## src/rtl/mux4_pkg.sv

```systemverilog
// Shared types and constants for the mux4_rr_sched round-robin display scheduler.
//   state_e  : scheduler FSM states (idle arbitration / grant hold)
//   chan_t   : 2-bit channel index (0=A .. 3=D)
//   SEG_*    : 7-segment codes for channel digits and the idle dash
package mux4_pkg;

  typedef enum logic [0:0] {
    StIdle = 1'b0,
    StHold = 1'b1
  } state_e;

  typedef logic [1:0] chan_t;

  localparam logic [6:0] SEG_0    = 7'b0111111;
  localparam logic [6:0] SEG_1    = 7'b0000110;
  localparam logic [6:0] SEG_2    = 7'b1011011;
  localparam logic [6:0] SEG_3    = 7'b1001111;
  localparam logic [6:0] SEG_DASH = 7'b1000000;

  // Digit shown while a channel holds the selector.
  function automatic logic [6:0] seg_code(chan_t ch);
    logic [6:0] code;
    unique case (ch)
      2'd0:    code = SEG_0;
      2'd1:    code = SEG_1;
      2'd2:    code = SEG_2;
      default: code = SEG_3;
    endcase
    return code;
  endfunction

  function automatic logic [3:0] onehot4(chan_t ch);
    return 4'b0001 << ch;
  endfunction

endpackage

```

## src/rtl/mux4_rr_sched_if.sv

```systemverilog
// Bundle of request/data inputs and grant/display outputs of mux4_rr_sched.
//   req      : per-channel request, bit0=A .. bit3=D
//   A..D     : 2-bit channel data
//   sel      : granted channel index (held when idle)
//   grant    : one-hot grant, zero when idle
//   dataout  : registered data of the granted channel
//   valid    : dataout carries granted data
//   done     : one-cycle pulse on the channel whose grant just ended
//   ds       : display digit enable (tied low)
//   seg7     : segment code of the granted index, dash when idle
// master: the side driving requests/data; slave: the scheduler.
interface mux4_rr_sched_if;
  import mux4_pkg::*;

  logic [3:0] req;
  logic [1:0] A;
  logic [1:0] B;
  logic [1:0] C;
  logic [1:0] D;
  chan_t      sel;
  logic [3:0] grant;
  logic [1:0] dataout;
  logic       valid;
  logic [3:0] done;
  logic       ds;
  logic [6:0] seg7;

  modport master (
    output req, A, B, C, D,
    input  sel, grant, dataout, valid, done, ds, seg7
  );

  modport slave (
    input  req, A, B, C, D,
    output sel, grant, dataout, valid, done, ds, seg7
  );

endinterface

```

## src/rtl/mux4_rr_sched_rr_pick4.sv

```systemverilog
// Combinational round-robin picker for four requesters.
//   req_i  : request vector
//   last_i : most recently granted channel
//   pick_o : first requester found scanning last+1, last+2, ... modulo 4
//   any_o  : at least one request is present
module rr_pick4
  import mux4_pkg::*;
(
  input  logic [3:0] req_i,
  input  chan_t      last_i,
  output chan_t      pick_o,
  output logic       any_o
);

  chan_t cand;
  logic  found;

  always_comb begin
    pick_o = last_i;
    found  = 1'b0;
    cand   = last_i;
    // k=4 wraps back to last_i itself, so a sole requester can be re-granted.
    for (int k = 1; k <= 4; k++) begin
      cand = last_i + chan_t'(k);
      if (!found && req_i[cand]) begin
        pick_o = cand;
        found  = 1'b1;
      end
    end
  end

  assign any_o = |req_i;

endmodule

```

## src/rtl/mux4_rr_sched.sv

```systemverilog
// Round-robin scheduler sharing a 4:1 two-bit selector/display path.
// Each requesting channel holds the selector for up to DWELL cycles (less if it
// drops its request), followed by at least one idle cycle before the next grant.
//   clk  : system clock, rising edge
//   rst  : asynchronous active-high reset
//   bus  : request/data inputs and registered grant/data/display outputs
module mux4_rr_sched
  import mux4_pkg::*;
#(
  parameter int unsigned DWELL = 8,
  parameter int unsigned CNT_W = 16
) (
  input logic            clk,
  input logic            rst,
  mux4_rr_sched_if.slave bus
);

  localparam logic [CNT_W-1:0] CntLoad = CNT_W'(DWELL - 1);

  state_e           state_q, state_d;
  logic [3:0]       grant_q, grant_d;
  chan_t            sel_q, sel_d;
  chan_t            last_q, last_d;
  logic [CNT_W-1:0] cnt_q, cnt_d;
  logic [1:0]       dataout_q, dataout_d;
  logic             valid_q, valid_d;
  logic [3:0]       done_q, done_d;
  logic [6:0]       seg7_q, seg7_d;

  logic [1:0] din [4];
  chan_t      pick;
  logic       any;

  assign din[0] = bus.A;
  assign din[1] = bus.B;
  assign din[2] = bus.C;
  assign din[3] = bus.D;

  rr_pick4 u_pick (
    .req_i  (bus.req),
    .last_i (last_q),
    .pick_o (pick),
    .any_o  (any)
  );

  always_comb begin
    state_d   = state_q;
    grant_d   = grant_q;
    sel_d     = sel_q;
    last_d    = last_q;
    cnt_d     = cnt_q;
    dataout_d = dataout_q;
    valid_d   = valid_q;
    seg7_d    = seg7_q;
    done_d    = 4'b0000;

    unique case (state_q)
      StIdle: begin
        // Pointer only moves here, on an actual grant.
        if (any) begin
          state_d   = StHold;
          grant_d   = onehot4(pick);
          sel_d     = pick;
          last_d    = pick;
          cnt_d     = CntLoad;
          valid_d   = 1'b1;
          dataout_d = din[pick];
          seg7_d    = seg_code(pick);
        end
      end
      StHold: begin
        // Early release and expiry share one release path; sel/last are kept.
        if ((cnt_q == '0) || !bus.req[sel_q]) begin
          state_d   = StIdle;
          grant_d   = 4'b0000;
          valid_d   = 1'b0;
          dataout_d = 2'b00;
          seg7_d    = SEG_DASH;
          done_d    = onehot4(sel_q);
        end else begin
          cnt_d     = cnt_q - 1'b1;
          dataout_d = din[sel_q];
        end
      end
      default: state_d = StIdle;
    endcase
  end

  always_ff @(posedge clk or posedge rst) begin
    if (rst) begin
      state_q   <= StIdle;
      grant_q   <= 4'b0000;
      sel_q     <= 2'd0;
      last_q    <= 2'd3;
      cnt_q     <= '0;
      dataout_q <= 2'b00;
      valid_q   <= 1'b0;
      done_q    <= 4'b0000;
      seg7_q    <= SEG_DASH;
    end else begin
      state_q   <= state_d;
      grant_q   <= grant_d;
      sel_q     <= sel_d;
      last_q    <= last_d;
      cnt_q     <= cnt_d;
      dataout_q <= dataout_d;
      valid_q   <= valid_d;
      done_q    <= done_d;
      seg7_q    <= seg7_d;
    end
  end

  assign bus.sel     = sel_q;
  assign bus.grant   = grant_q;
  assign bus.dataout = dataout_q;
  assign bus.valid   = valid_q;
  assign bus.done    = done_q;
  assign bus.seg7    = seg7_q;
  assign bus.ds      = 1'b0;

endmodule

```

## src/flat_wrapper.sv

```systemverilog
// flat-port wrapper written by rule: the top's interface ports become plain ports
module mux4_rr_sched_flat import mux4_pkg::*;
#(
  parameter int unsigned DWELL = 8,
  parameter int unsigned CNT_W = 16
)
  (clk, rst, bus_req, bus_A, bus_B, bus_C, bus_D, bus_sel, bus_grant, bus_dataout, bus_valid, bus_done, bus_ds, bus_seg7);
  mux4_rr_sched_if bus_i ();
  input logic clk;
  input logic rst;
  input wire logic [$bits(bus_i.req)-1:0] bus_req;
  input wire logic [$bits(bus_i.A)-1:0] bus_A;
  input wire logic [$bits(bus_i.B)-1:0] bus_B;
  input wire logic [$bits(bus_i.C)-1:0] bus_C;
  input wire logic [$bits(bus_i.D)-1:0] bus_D;
  output wire logic [$bits(bus_i.sel)-1:0] bus_sel;
  output wire logic [$bits(bus_i.grant)-1:0] bus_grant;
  output wire logic [$bits(bus_i.dataout)-1:0] bus_dataout;
  output wire logic [$bits(bus_i.valid)-1:0] bus_valid;
  output wire logic [$bits(bus_i.done)-1:0] bus_done;
  output wire logic [$bits(bus_i.ds)-1:0] bus_ds;
  output wire logic [$bits(bus_i.seg7)-1:0] bus_seg7;
  assign bus_i.req = bus_req;
  assign bus_i.A = bus_A;
  assign bus_i.B = bus_B;
  assign bus_i.C = bus_C;
  assign bus_i.D = bus_D;
  assign bus_sel = bus_i.sel;
  assign bus_grant = bus_i.grant;
  assign bus_dataout = bus_i.dataout;
  assign bus_valid = bus_i.valid;
  assign bus_done = bus_i.done;
  assign bus_ds = bus_i.ds;
  assign bus_seg7 = bus_i.seg7;
  mux4_rr_sched #(.DWELL(DWELL), .CNT_W(CNT_W)) u_core (.clk(clk), .rst(rst), .bus(bus_i));
endmodule
```

## config.mk

```make
export PLATFORM = ihp-sg13g2
export DESIGN_NAME = mux4_rr_sched_flat
export DESIGN_NICKNAME = d
export VERILOG_FILES = /design/src/rtl/mux4_pkg.sv /design/src/rtl/mux4_rr_sched_if.sv /design/src/rtl/mux4_rr_sched_rr_pick4.sv /design/src/rtl/mux4_rr_sched.sv /design/src/flat_wrapper.sv
export SDC_FILE = /design/constraint.sdc
export NUM_CORES = 1
export LEC_CHECK = 0
export ABC_AREA = 1
export BUFFER_PORTS_ARGS = -buffer_cell sg13g2_buf_4
export CAP_MARGIN = 20
export CORE_AREA = 25 25 150 153
export DETAILED_ROUTE_END_ITERATION = 7
export DIE_AREA = 0 0 175 178
export GPL_TIMING_DRIVEN = 0
export PLACE_DENSITY = 0.39
export SYNTH_ARGS = -nofsm -noshare
export SYNTH_HDL_FRONTEND = slang
export SYNTH_SLANG_ARGS = --single-unit
```

## constraint.sdc

```tcl
create_clock -name clk -period 4.5 [get_ports clk]
set_clock_uncertainty 0.1 [all_clocks]
set_input_delay 0.675 -clock clk [delete_from_list [all_inputs] [get_ports clk]]
set_output_delay 0.675 -clock clk [all_outputs]
set_load 0.05 [all_outputs]
```

# Yosys cells after proc, flatten, opt, wreduce, memory -nomap -nowiden
# Index checks and enable logic that the tools add are counted.
dict set report op_classes {
  order_cmp 7
  reduce_logical 14
  muxes 44
  bitwise_logic 3
  n_addsub 4
  n_eq_ne 5
  shifts 2
}
# operator count
set op_table {}
lappend op_table {{two-way mux 16 bit} 2}
lappend op_table {{one-hot mux 16 bit (2 select lines)} 1}
lappend op_table {{one-hot mux 7 bit (3 select lines)} 1}
lappend op_table {{two-way mux 2 bit} 10}
lappend op_table {{logical NOT 16 bit} 1}
lappend op_table {{two-way mux 4 bit} 4}
lappend op_table {{subtractor 16 x 1 -> 16 bit, second input constant} 1}
lappend op_table {{less-than comparator 2 x 3 -> 1 bit, second input constant} 5}
lappend op_table {{two-way mux 7 bit} 2}
lappend op_table {{one-hot mux 7 bit (2 select lines)} 1}
lappend op_table {{two-way mux 1 bit} 12}
lappend op_table {{binary-select mux 1 bit (select 2 bit)} 5}
lappend op_table {{binary-select mux 2 bit (select 2 bit)} 2}
lappend op_table {{one-hot mux 4 bit (2 select lines)} 1}
lappend op_table {{left shift 1 x 2 -> 4 bit, first input constant} 2}
lappend op_table {{>= comparator 3 bit, second input constant} 2}
lappend op_table {{inverter 2 -> 3 bit} 2}
lappend op_table {{AND reduction 2 bit} 3}
lappend op_table {{adder 2 bit, second input constant} 2}
lappend op_table {{logical NOT 1 bit} 4}
lappend op_table {{inequality test 2 bit, second input constant} 2}
lappend op_table {{one-hot mux 1 bit (2 select lines)} 2}
lappend op_table {{one-hot mux 2 bit (2 select lines)} 1}
lappend op_table {{OR reduction 4 bit} 1}
lappend op_table {{8 further kinds} 10}
dict set report totals {
  wordCells 88
  register_bits 39
  input_bits 14
  output_inout_bits 21
}

# Logic depth before layout (Yosys ltp)
# Gate-level depths: netlist of run 1.
dict set report depth {
  ltp_word 19
  mapped_depth 15
}

# Cells and area by module
# From an unflattened synthesis of run 1, not the netlist that was laid out.
dict set report hier_totals {
  cells_unflattened 285
  area_unflattened_um2 3888.1
}
# mod cells_each n_inst area_per_inst_um2
set modules_own_cells {}
lappend modules_own_cells {mux4_rr_sched 240 1 3463.5}
lappend modules_own_cells {rr_pick4 45 1 424.6}

# Worst setup path before layout of run 1
# Ideal clock, no wire load.
dict set report synth_timing {
  path_kind {input to register}
  startpoint {input port bus_req[0]}
  endpoint {register u_core.dataout_q[0] (netlist: u_core.bus.dataout[0])}
  path_buffers 0
  path_stages 12
  setup_slack_ns 2.645
  arrival_time_ns 1.631
  cell_sequence {inv_1 nor2_1 nor2_1 nor2_1 nor2_1 nand3_1 nand3_1 nand2_1 nand3_1 nand3_1 a21oi_1 a21oi_1}
}
dict set report synth_via {
  elab_chain_len 18
  elab_cells_between_ends 34
  classes_between {1 x eq/ne; 23 x mux; 1 x bitwise; 9 x reduce/logical}
}
# item line_no
set synth_rtl {}
lappend synth_rtl {{start: declaration} flat_wrapper.sv:11} ;# input wire logic [$bits(bus_i.req)-1:0] bus_req;
lappend synth_rtl {{binary-select mux 1 bit (select 2 bit)} mux4_rr_sched_rr_pick4.sv:25} ;# if (!found && req_i[cand]) begin
lappend synth_rtl {{two-way mux 1 bit (implied by the code)} mux4_rr_sched_rr_pick4.sv:25}
lappend synth_rtl {{two-way mux 1 bit} mux4_rr_sched_rr_pick4.sv:25}
lappend synth_rtl {{logical NOT 1 bit} mux4_rr_sched_rr_pick4.sv:25}
lappend synth_rtl {{logical AND 1 bit} mux4_rr_sched_rr_pick4.sv:25}
lappend synth_rtl {{two-way mux 1 bit} mux4_rr_sched_rr_pick4.sv:25}
lappend synth_rtl {{logical NOT 1 bit} mux4_rr_sched_rr_pick4.sv:25}
lappend synth_rtl {{logical AND 1 bit} mux4_rr_sched_rr_pick4.sv:25}
lappend synth_rtl {{two-way mux 1 bit} mux4_rr_sched_rr_pick4.sv:25}
lappend synth_rtl {{logical NOT 1 bit} mux4_rr_sched_rr_pick4.sv:25}
lappend synth_rtl {{logical AND 1 bit} mux4_rr_sched_rr_pick4.sv:25}
lappend synth_rtl {{two-way mux 2 bit} mux4_rr_sched_rr_pick4.sv:25}
lappend synth_rtl {{inverter 2 -> 3 bit (implied by the code)} mux4_rr_sched.sv:67} ;# dataout_d = din[pick];
lappend synth_rtl {{binary-select mux 2 bit (select 2 bit)} mux4_rr_sched.sv:67}
lappend synth_rtl {{two-way mux 2 bit (implied by the code) (2 in a row)} mux4_rr_sched.sv:67}
lappend synth_rtl {{two-way mux 2 bit} mux4_rr_sched.sv:60} ;# if (any) begin
lappend synth_rtl {{one-hot mux 2 bit (2 select lines)} mux4_rr_sched.sv:57} ;# unique case (state_q)
lappend synth_rtl {{end signal: assignment} mux4_rr_sched.sv:106} ;# dataout_q <= dataout_d;
lappend synth_rtl {{end: declaration} mux4_rr_sched.sv:25} ;# logic [1:0] dataout_q, dataout_d;
# Several ways; a longest one is shown, not always the timed one. The select of a mux whose other input is x is not followed.
# A chain may end at the register's enable or synchronous reset.

# Final worst setup path of run 1
dict set report layout_timing {
  startpoint {register u_core.cnt_q[0]}
  endpoint {register u_core.grant_q[1] (netlist: u_core.bus.grant[1])}
}
dict set report layout_via {
  elab_chain_len 4
}
# item line_no
set layout_rtl {}
lappend layout_rtl {{start: declaration} mux4_rr_sched.sv:24} ;# logic [CNT_W-1:0] cnt_q, cnt_d;
lappend layout_rtl {{start signal: assignment} mux4_rr_sched.sv:105} ;# cnt_q <= cnt_d;
lappend layout_rtl {{logical NOT 16 bit} mux4_rr_sched.sv:73} ;# if ((cnt_q == '0) || !bus.req[sel_q]) begin
lappend layout_rtl {{logical OR 1 bit} mux4_rr_sched.sv:73}
lappend layout_rtl {{inequality test 2 bit (no line)} --}
lappend layout_rtl {{AND reduction 2 bit (no line)} --}
lappend layout_rtl {{end signal: assignment} mux4_rr_sched.sv:102} ;# grant_q <= grant_d;
lappend layout_rtl {{end: declaration} mux4_rr_sched.sv:21} ;# logic [3:0] grant_q, grant_d;
# Every way passes these cells.

==> results.toml, run 1 <==
[yosys]
ys_types = 24
synth-warning-count = 1
synth_sequential_area_ratio_pct = 46.1
synth_area_per_cell_um2 = 13.1
synthesized_instance_count = 291
post_synthesis_instance_area_mm2 = 0.00382
synth-seq-cells = 36
synth.net_count = 305

[grt]
globalRoute.totalOverflow = 0
grt_pass1_wl_um = 13800
grt_max_degree = 9
via_count_of_the_first_global_routing_pass = 2047
number_of_antenna_violations_at_the_first_check_in_global_routing = 0
grtUsageTotal_pct = 4.03

[timing]
post-route-min-period_ps = 2540
max_fanout_violation_count = 0
timing_worst_slew_pin_value_ps = 377
timing.final.setup_violations = 0
hold_viol = 0
setup_total_negative_slack_ps = 0
relSlewSlack_pct = 85.0
worst_hold_slack_ps = 190
unrepaired_setup_endpoints_after_global_routing = "no"
final_period_util_pct = 56.5
max_freq_mhz = 393
timing_max_transition_violations_final = 0

[worst_setup_path]
timing.critical_path.cells = "nor2_2 -> nand4_1 -> nor3_2 -> nand4_1 -> nor3_2 -> nand4_1 -> nand3_1 -> buf_8 -> buf_1 -> nand2_2 -> nand2_1 -> nand2_1"
critical_path.max_fanout = 8
delay_contributed_by_the_slowest_stage_of_the_critical_path_ps = 290
critical_path.most_common_cell = "nand4_1"
critical-path-top-delay-family = "simple AND/OR/NAND/NOR gates"
cp_slowest_cell = "nand4_1"
end_kind = "flop"
crit_path_start_kind = "flop"
critPathArrivalTime_ps = 2550
critPathKind = "reg -> reg"
worstPathRequired_ps = 4510
crit_buf_inv = 2

[power_and_ir_drop]
clkPwrFrac_pct = 9.4
internal_power_w = 0.000987
ir_worst_vdd_uv = 2900
sequential_share_of_power_pct = 40.4
ratio_of_total_power_to_cell_area_mw_per_mm2 = 369
share_comb_of_total_power_pct = 50.2
p_leak_nw = 697
switching_share_pct = 41.2
net-switching-power_w = 0.000691

[clocking]
cts.htree.levels = 3
cts.sink_count = 36
tritoncts = "built"
clock_latency_on_the_worst_skew_pair_ps = 230
number_of_instances_resized_during_post_cts_repair = 0
ctsHoldBuffers = 0
cts_root_buffer = "buf_4"
cts.repair_timing.setup_buffer_count = 0
clk_pin_slew_worst_paths_ps = 40
cts_made_buffers = 9
clock_tree.buffer_depth = 2

[route]
drtPass1Iterations = 4
vias = 1986
wirelength_um = 8930
average_wire_per_standard_cell_um = 25.4
via_per_inst = 5.66
detail_route.drc_violations = 0
ant_nets = 0
drt_iter0_markers = 89

[layout]
areaGrowthSynthToFinish_pct = 19.2
nets = 363
post_route_cells_drive_above_1_share_pct = 14.2
filler_cell_count = 1099
multi_input_area_mm2 = 0.00175
seq_area_mm2 = 0.00176
antenna_cells = 0

[run]
timing.max_cap.violations = 0

[die]
die-width_um = 175
die-height_um = 178
initial_util_pct = 24.7
fp.dieArea_mm2 = 0.0312
io_pins = 35
well_tap_count = 0
rows = 33
floorplan_core_area_mm2 = 0.0155

[hold_path]
hp-class = "reg -> reg"

[placement]
gp_congestion = 0.519
place.detailed.hpwl_um = 6980
buffer_ports.inserted = 33

[status]
run_status = "finished, final reports clean"
## path summary, 6_finish.rpt
kind,to,slack (ps),startpoint,depth (start not counted)
worst max-delay path,u_core.bus.grant[1]$_DFFE_PP0P_,1960,u_core.cnt_q[0]$_DFFE_PP0P_,12
worst min-delay path,u_core.bus.seg7[6]$_DFFE_PP1P_,190,u_core.bus.seg7[6]$_DFFE_PP1P_,2
worst max register to register,u_core.bus.grant[1]$_DFFE_PP0P_,1960,u_core.cnt_q[0]$_DFFE_PP0P_,12
worst min register to register,u_core.bus.seg7[6]$_DFFE_PP1P_,190,u_core.bus.seg7[6]$_DFFE_PP1P_,2
max in group asynchronous,u_core.bus.done[1]$_DFF_PP0_,3170,rst,4
min in group asynchronous,u_core.state_q$_DFF_PP0_,740,rst,3
## final cells by class
class	instances	share of cell area, %
Buffer	11	2.31
Multi-Input combinational cell	207	38.4
Sequential cell	36	38.7
Timing Repair Buffer	47	12.7
Inverter	36	4.30
Clock inverter	4	0.478
Clock buffer	9	2.87
Tie cell	1	0.159
## metal layers
| metal | track usage, % | wire length [µm] |
|---|---|---|
| Metal2 | 9.53 | 4700 |
| Metal4 | 0 | 44 |
| Metal3 | 6.88 | 4180 |
| Metal5 | 0 | 0 |
## per-stage QoR
step           utilization, %  setup WS, ps  total power [W]  std cells  area [µm²]
2_1_floorplan               -          2650          0.00125        291        3820
3_3_place_gp             27.7          2230          0.00152        324        4300
3_5_place_dp             28.4          1970          0.00154        338        4400
4_1_cts                  29.4          1920          0.00170        351        4560
5_1_grt                  29.4          1560          0.00182        351        4560
6_report                 29.4          1960          0.00168        351        4560
## flip-flops by register name, indices dropped and copies added, names as in the netlist
register and cells:
u_core.last_q 2, u_core.bus.dataout 2, u_core.bus.seg7 6, u_core.bus.done 4, u_core.bus.sel 2, u_core.bus.grant 3, u_core.state_q 1, u_core.cnt_q 16
## power groups by stage
stage,clock network [W],logic (W),registers [W]
global route,0.000179,0.000954,0.000690
global placement,0,0.000835,0.000685
detailed placement,0,0.000853,0.000686
finish,0.000158,0.000843,0.000678
floorplan,0,0.000494,0.000755
CTS,0.000165,0.000858,0.000680
## synth_stat cells
cell type	instances	area (µm²)
nand2_1	78	566
nand3_1	41	372
dfrbpq_1	36	1760
inv_1	36	196
nor2_1	26	189
o21ai_1	13	118
a21oi_1	12	109
buf_1	8	58.1
nor2b_1	7	63.5
nand4_1	6	65.3
nand2b_1	5	45.4
a22oi_1	4	43.4
and2_1	3	27.2
xnor2_1	3	43.5
nand2_2	2	21.8
nor3_1	2	18.1
nor3_2	2	32.7
buf_2	1	9.07
buf_4	1	14.5
buf_8	1	23.6
nor2_2	1	10.9
nor4_1	1	10.9
tielo	1	7.26
xor2_1	1	14.5
## worst register-to-register path: stages, from the launching register on
cell	delay [ps]
dfrbpq_1	230
nor2_2	110
nand4_1	220
nor3_2	210
nand4_1	230
nor3_2	210
nand4_1	290
nand3_1	170
buf_8	110
buf_1	210
nand2_2	230
nand2_1	70
nand2_1	40
## layout by cell type, fill, tap and decap left out, drive strengths merged
cell	synthesis	layout
nand2	80	80
buf	11	67
nand3	41	41
inv	36	40
dfrbpq	36	36
nor2	27	27
o21ai	13	13
a21oi	12	12
nor2b	7	7
nand4	6	6
nand2b	5	5
a22oi	4	4
nor3	4	4
xnor2	3	3
and2	3	3
nor4	1	1
xor2	1	1
tielo	1	1
## kinds of logic after synthesis
| family | count (synthesis) | synth area share, % |
|---|---|---|
| AND/OR/NAND/NOR | 174 | 37.2 |
| buffers and inverters | 47 | 7.88 |
| flip-flops | 36 | 46.1 |
| AO/OA/AOI/OAI | 29 | 7.07 |
| XOR/XNOR | 4 | 1.52 |
| other | 1 | 0.190 |
Note: power is estimated with default switching activity, not from simulation.
==> run 2: changes to the inputs <==
- clock period: 4.5 -> 2.7 ns (I/O delays scaled with it)
==> run 2 against run 1 <==
Net effect: combinational power rose by 67%; sequential cell count did not move; non-clock buffer count rose by 3; clock power rose by 67%; count of clock-buffer cells in the layout did not move; core utilization rose by 0.14 points; die area did not move; first-iteration DRC count fell by 7.9%; final cell count rose by 0.85%; register-to-register slack got worse by 1700 ps; via count rose by 0.40%; sequential power rose by 67%; critical endpoint unchanged.
==> results.toml, run 2 (synthesized netlist as in run 1, its figures left out) <==
[placement]
placement.setup.worst_slack_ps = 167
place.detailed.hpwl_um = 6980
placement.cell_area_mm2 = 0.00440
gp_congestion = 0.519
buffer_ports.inserted = 33

[grt]
grt_max_degree = 9
grt_util_metal2_pct = 9.53
via_count_of_the_first_global_routing_pass = 2047
grt_pass1_wl_um = 13800
globalRoute.totalOverflow = 0
grt_most_used_layer = "Metal2"
use_metal4_pct = 0
global_route.usage.metal3_pct = 6.88
grtUsageTotal_pct = 4.03
number_of_antenna_violations_at_the_first_check_in_global_routing = 0

[die]
io_pins = 35
fp.dieArea_mm2 = 0.0312
rows = 33
die-height_um = 178
well_tap_count = 0
initial_util_pct = 24.7
die-width_um = 175
floorplan_core_area_mm2 = 0.0155

[layout]
most-common-layout-cells = "nand2_1, buf_4, nand3_1"
areaGrowthSynthToFinish_pct = 19.7
layout.cells.most_common = "nand2_1"
nets = 366
filler_cell_count = 1098
post_route_cells_drive_above_1_share_pct = 14.1
regMostFlops = "u_core.cnt_q"
antenna_cells = 0
largest_register_ffs = 16
final_util_pct = 29.5
design_area_mm2 = 0.00458

[clocking]
ctsHoldBuffers = 0
cts.sink_count = 36
clock_latency_on_the_worst_skew_pair_ps = 230
cts_root_buffer = "buf_4"
cts.htree.levels = 3
cts_made_buffers = 9
clock_tree.buffer_depth = 2
tritoncts = "built"
clk_pin_slew_worst_paths_ps = 40

[worst_setup_path]
endpoint_of_the_worst_register_to_register_path = "u_core.bus.grant[1]$_DFFE_PP0P_"
end_kind = "flop"
reg2reg_slack_ps = 310
critPathArrivalTime_ps = 2400
crit_path_start_kind = "flop"
worstPathRequired_ps = 2710
critPathKind = "reg -> reg"
regToRegStartpoint = "u_core.cnt_q[0]$_DFFE_PP0P_"
critical_path.max_fanout = 8
worst-r2r-cell-count = 12

[power_and_ir_drop]
ir_worst_vdd_uv = 4830
p_leak_nw = 696
ratio_of_total_power_to_cell_area_mw_per_mm2 = 613

[hold_path]
hold_depth = 2
endpoint_with_the_worst_hold_slack = "u_core.bus.seg7[6]$_DFFE_PP1P_"
hold_path_startpoint = "u_core.bus.seg7[6]$_DFFE_PP1P_"
hp-class = "reg -> reg"

[route]
vias = 1994
ant_nets = 0
drt_iter0_markers = 82
drtPass1Iterations = 4
detail_route.drc_violations = 0
average_wire_per_standard_cell_um = 25.3
wirelength_um = 8960
via_per_inst = 5.63

[run]
timing.max_cap.violations = 0

[timing]
post-route-min-period_ps = 2390
timing_max_transition_violations_final = 0
timing_worst_slew_pin_value_ps = 383
final_period_util_pct = 88.6
timing.final.setup_violations = 0
hold_viol = 0
max_fanout_violation_count = 0
relSlewSlack_pct = 84.7
final_critical_path_setup_slack_ps = 307
max_freq_mhz = 418

[status]
run_status = "finished, final reports clean"
## run 2: per-stage QoR
step / hold slack (ps) / TNS [ps] / power (W) / instances
4_1_cts: 195 / 0 / 0.00284 / 351
2_1_floorplan: 166 / 0 / 0.00208 / 291
6_report: 190 / 0 / 0.00281 / 354
3_3_place_gp: 180 / 0 / 0.00253 / 324
5_1_grt: 212 / -40.5 / 0.00305 / 354
3_5_place_dp: 182 / 0 / 0.00256 / 338
## run 2: layout make-up
| class | count | area (µm²) | area share [%] |
|---|---|---|---|
| plain buffers | 11 | 105 | 2.30 |
| clock buffers | 9 | 131 | 2.85 |
| clock inverters | 4 | 21.8 | 0.476 |
| inverters | 36 | 196 | 4.28 |
| multi-input cells | 207 | 1750 | 38.2 |
| flip-flops and latches | 36 | 1760 | 38.5 |
| tie cells | 1 | 7.26 | 0.159 |
| repair buffers | 50 | 602 | 13.2 |
## run 2: timing repair
action,in CTS,in global routing
setup endpoints to repair,0,18
setup buffers,0,3
resized for setup,0,0
## run 2: worst max-delay path by stage
| stage | start | endpoint | slack (ps) | depth (start not counted) |
|---|---|---|---|---|
| CTS | u_core.cnt_q[0]$_DFFE_PP0P_ | u_core.bus.seg7[2]$_DFFE_PP0P_ | 120 | 12 |
| global placement | u_core.cnt_q[0]$_DFFE_PP0P_ | u_core.bus.grant[1]$_DFFE_PP0P_ | 430 | 11 |
| global route | u_core.cnt_q[0]$_DFFE_PP0P_ | u_core.bus.seg7[5]$_DFFE_PP0P_ | -20 | 12 |
| floorplan | u_core.cnt_q[0]$_DFFE_PP0P_ | u_core.bus.seg7[5]$_DFFE_PP0P_ | 920 | 11 |
| finish | u_core.cnt_q[0]$_DFFE_PP0P_ | u_core.bus.grant[1]$_DFFE_PP0P_ | 310 | 12 |
| detailed placement | u_core.cnt_q[0]$_DFFE_PP0P_ | u_core.bus.seg7[2]$_DFFE_PP0P_ | 170 | 12 |
## run 2: worst max-delay path: stages (launching register included)
cell	delay [ps]
dfrbpq_1	230
nor2_2	110
nand4_1	220
nor3_2	210
nand4_1	240
nor3_2	200
nand4_1	200
nand3_1	130
buf_8	110
buf_1	210
nand2_2	220
nand2_1	70
nand2_1	40
## run 2: routing by layer
| metal | routed length, µm | up-vias |
|---|---|---|
| Metal5 | 0 | - |
| Metal1 | - | 1085 |
| Metal3 | 4200 | 17 |
| Metal2 | 4650 | 892 |
| Metal4 | 113 | 0 |
## run 2: report_power, final
group	internal [W]	switching, W	total, W
Clock	0.000127	0.000136	0.000264
Sequential	0.00104	0.0000948	0.00113
Combinational	0.000491	0.000921	0.00141
==> run 3: changes to the inputs <==
- PLACE_DENSITY: 0.39 -> 0.46
==> run 3 against run 2 <==
Net effect: power fell by 0.77%; core utilization shrank 0.14 points; via count increased by 0.55%; largest cell class unchanged; fmax rose by 5.0%; sequential cell count is the same.
==> results.toml, run 3 (synthesized netlist as in run 1, its figures left out) <==
[die]
die-height_um = 178
well_tap_count = 0
rows = 33
initial_util_pct = 24.7
io_pins = 35
die-width_um = 175
fp.dieArea_mm2 = 0.0312
floorplan_core_area_mm2 = 0.0155

[timing]
worst_hold_slack_ps = 194
hold_viol = 0
timing_max_transition_violations_final = 0
max_fanout_violation_count = 0
relSlewSlack_pct = 84.5
unrepaired_setup_endpoints_after_global_routing = "no"
post-route-min-period_ps = 2280
final_period_util_pct = 84.4
max_freq_mhz = 439
timing_worst_slew_pin_value_ps = 388
timing.final.setup_violations = 0
setup_total_negative_slack_ps = 0

[grt]
number_of_antenna_violations_at_the_first_check_in_global_routing = 0
grt_max_degree = 9
grt_pass1_wl_um = 13800
grtUsageTotal_pct = 3.90
globalRoute.totalOverflow = 0
via_count_of_the_first_global_routing_pass = 2113

[route]
via_per_inst = 5.71
drtPass1Iterations = 4
vias = 2005
ant_nets = 0
detail_route.drc_violations = 0
average_wire_per_standard_cell_um = 23.9
wirelength_um = 8400
drt_iter0_markers = 64

[worst_setup_path]
crit_path_start_kind = "flop"
end_kind = "flop"
worstPathRequired_ps = 2710
critPathKind = "reg -> reg"
critPathArrivalTime_ps = 2290
critical_path.max_fanout = 8
reg2reg_slack_ps = 420

[layout]
filler_cell_count = 1077
design_area_mm2 = 0.00456
regMostFlops = "u_core.cnt_q"
layout.cells.most_common = "nand2_1"
nets = 363
areaGrowthSynthToFinish_pct = 19.2
antenna_cells = 0
largest_register_ffs = 16
cell_count_final_fillers_out = 351
post_route_cells_drive_above_1_share_pct = 14.2
most-common-layout-cells = "nand2_1, buf_4, nand3_1"
final_util_pct = 29.4

[placement]
buffer_ports.inserted = 33
gp_congestion = 0.500
place.detailed.hpwl_um = 6700
numPlacedInstances = 337
placement.cell_area_mm2 = 0.00440

[clocking]
cts_root_buffer = "buf_4"
clock_tree.buffer_depth = 2
clock_latency_on_the_worst_skew_pair_ps = 230
tritoncts = "built"
clk_pin_slew_worst_paths_ps = 40
cts_made_buffers = 9
cts.htree.levels = 3
cts.sink_count = 36
ctsHoldBuffers = 0

[power_and_ir_drop]
share_comb_of_total_power_pct = 50.0
clkPwrFrac_pct = 9.3
internal_power_w = 0.00165
ratio_of_total_power_to_cell_area_mw_per_mm2 = 611
net-switching-power_w = 0.00114
ir_worst_vdd_uv = 5690
switching_share_pct = 40.8
p_leak_nw = 700
sequential_share_of_power_pct = 40.7

[hold_path]
hp-class = "reg -> reg"

[status]
run_status = "finished, final reports clean"

[run]
timing.max_cap.violations = 0
==> run 3: cell types whose count changed in the layout (fill, tap and decap cells not counted) <==
cell / delta
buf_1: -3
==> run 3: repair_timing <==
item                                    4_1_cts  5_1_grt
endpoints found under the setup margin        0        7
setup buffers                                 0        1
gates resized for setup                       0        0
==> run 3: final timing paths <==
| check | start | end | cells past startpoint |
|---|---|---|---|
| hold / removal | u_core.bus.seg7[6]$_DFFE_PP1P_ | u_core.bus.seg7[6]$_DFFE_PP1P_ | 2 |
| min in group asynchronous | rst | u_core.bus.seg7[6]$_DFFE_PP1P_ | 2 |
| max in group asynchronous | rst | u_core.last_q[0]$_DFFE_PP1P_ | 4 |
| setup reg to reg | u_core.cnt_q[0]$_DFFE_PP0P_ | u_core.bus.seg7[2]$_DFFE_PP0P_ | 12 |
| setup / recovery | u_core.cnt_q[0]$_DFFE_PP0P_ | u_core.bus.seg7[2]$_DFFE_PP0P_ | 12 |
| hold reg to reg | u_core.bus.seg7[6]$_DFFE_PP1P_ | u_core.bus.seg7[6]$_DFFE_PP1P_ | 2 |
==> run 3: worst max-delay path, cell delays in order, from the launching register on <==
cell and delay (ps):
dfrbpq_1 220, nor2_2 100, nand4_1 230, nor3_2 210, nand4_1 220, nor3_2 200
nand4_1 210, nand3_1 120, buf_8 110, buf_1 170, nand2_2 170, nand2_1 60
nand2_1 50
==> run 3: per-stage QoR <==
| step | setup WS [ps] | power (W) |
|---|---|---|
| 4_1_cts | 284 | 0.00281 |
| 3_5_place_dp | 302 | 0.00255 |
| 2_1_floorplan | 924 | 0.00208 |
| 6_report | 420 | 0.00278 |
| 5_1_grt | 106 | 0.00303 |
| 3_3_place_gp | 539 | 0.00250 |
==> run 3: power groups by stage <==
stage	Sequential, W	Combinational, W	Clock (W)
6_report	0.00113	0.00139	0.000258
5_1_grt	0.00115	0.00158	0.000293
4_1_cts	0.00114	0.00141	0.000265
3_5_place_dp	0.00115	0.00140	0
3_3_place_gp	0.00114	0.00136	0
2_1_floorplan	0.00126	0.000823	0
==> run 3: layer usage <==
metal   GRT usage, %  up-vias  routed length [µm]
Metal1             -     1078                   -
Metal2          9.93      910                4600
Metal3          6.12       17                3750
Metal4             0        0                  51
Metal5             0        -                   0
==> run 3: cell type report <==
type / count / area, µm² / share of cell area (%)
Clock buffer: 9 / 131 / 2.87
Sequential cell: 36 / 1760 / 38.7
Clock inverter: 4 / 21.8 / 0.478
Multi-Input combinational cell: 207 / 1750 / 38.4
Buffer: 11 / 105 / 2.31
Tie cell: 1 / 7.26 / 0.159
Timing Repair Buffer: 47 / 581 / 12.7
Inverter: 36 / 196 / 4.30
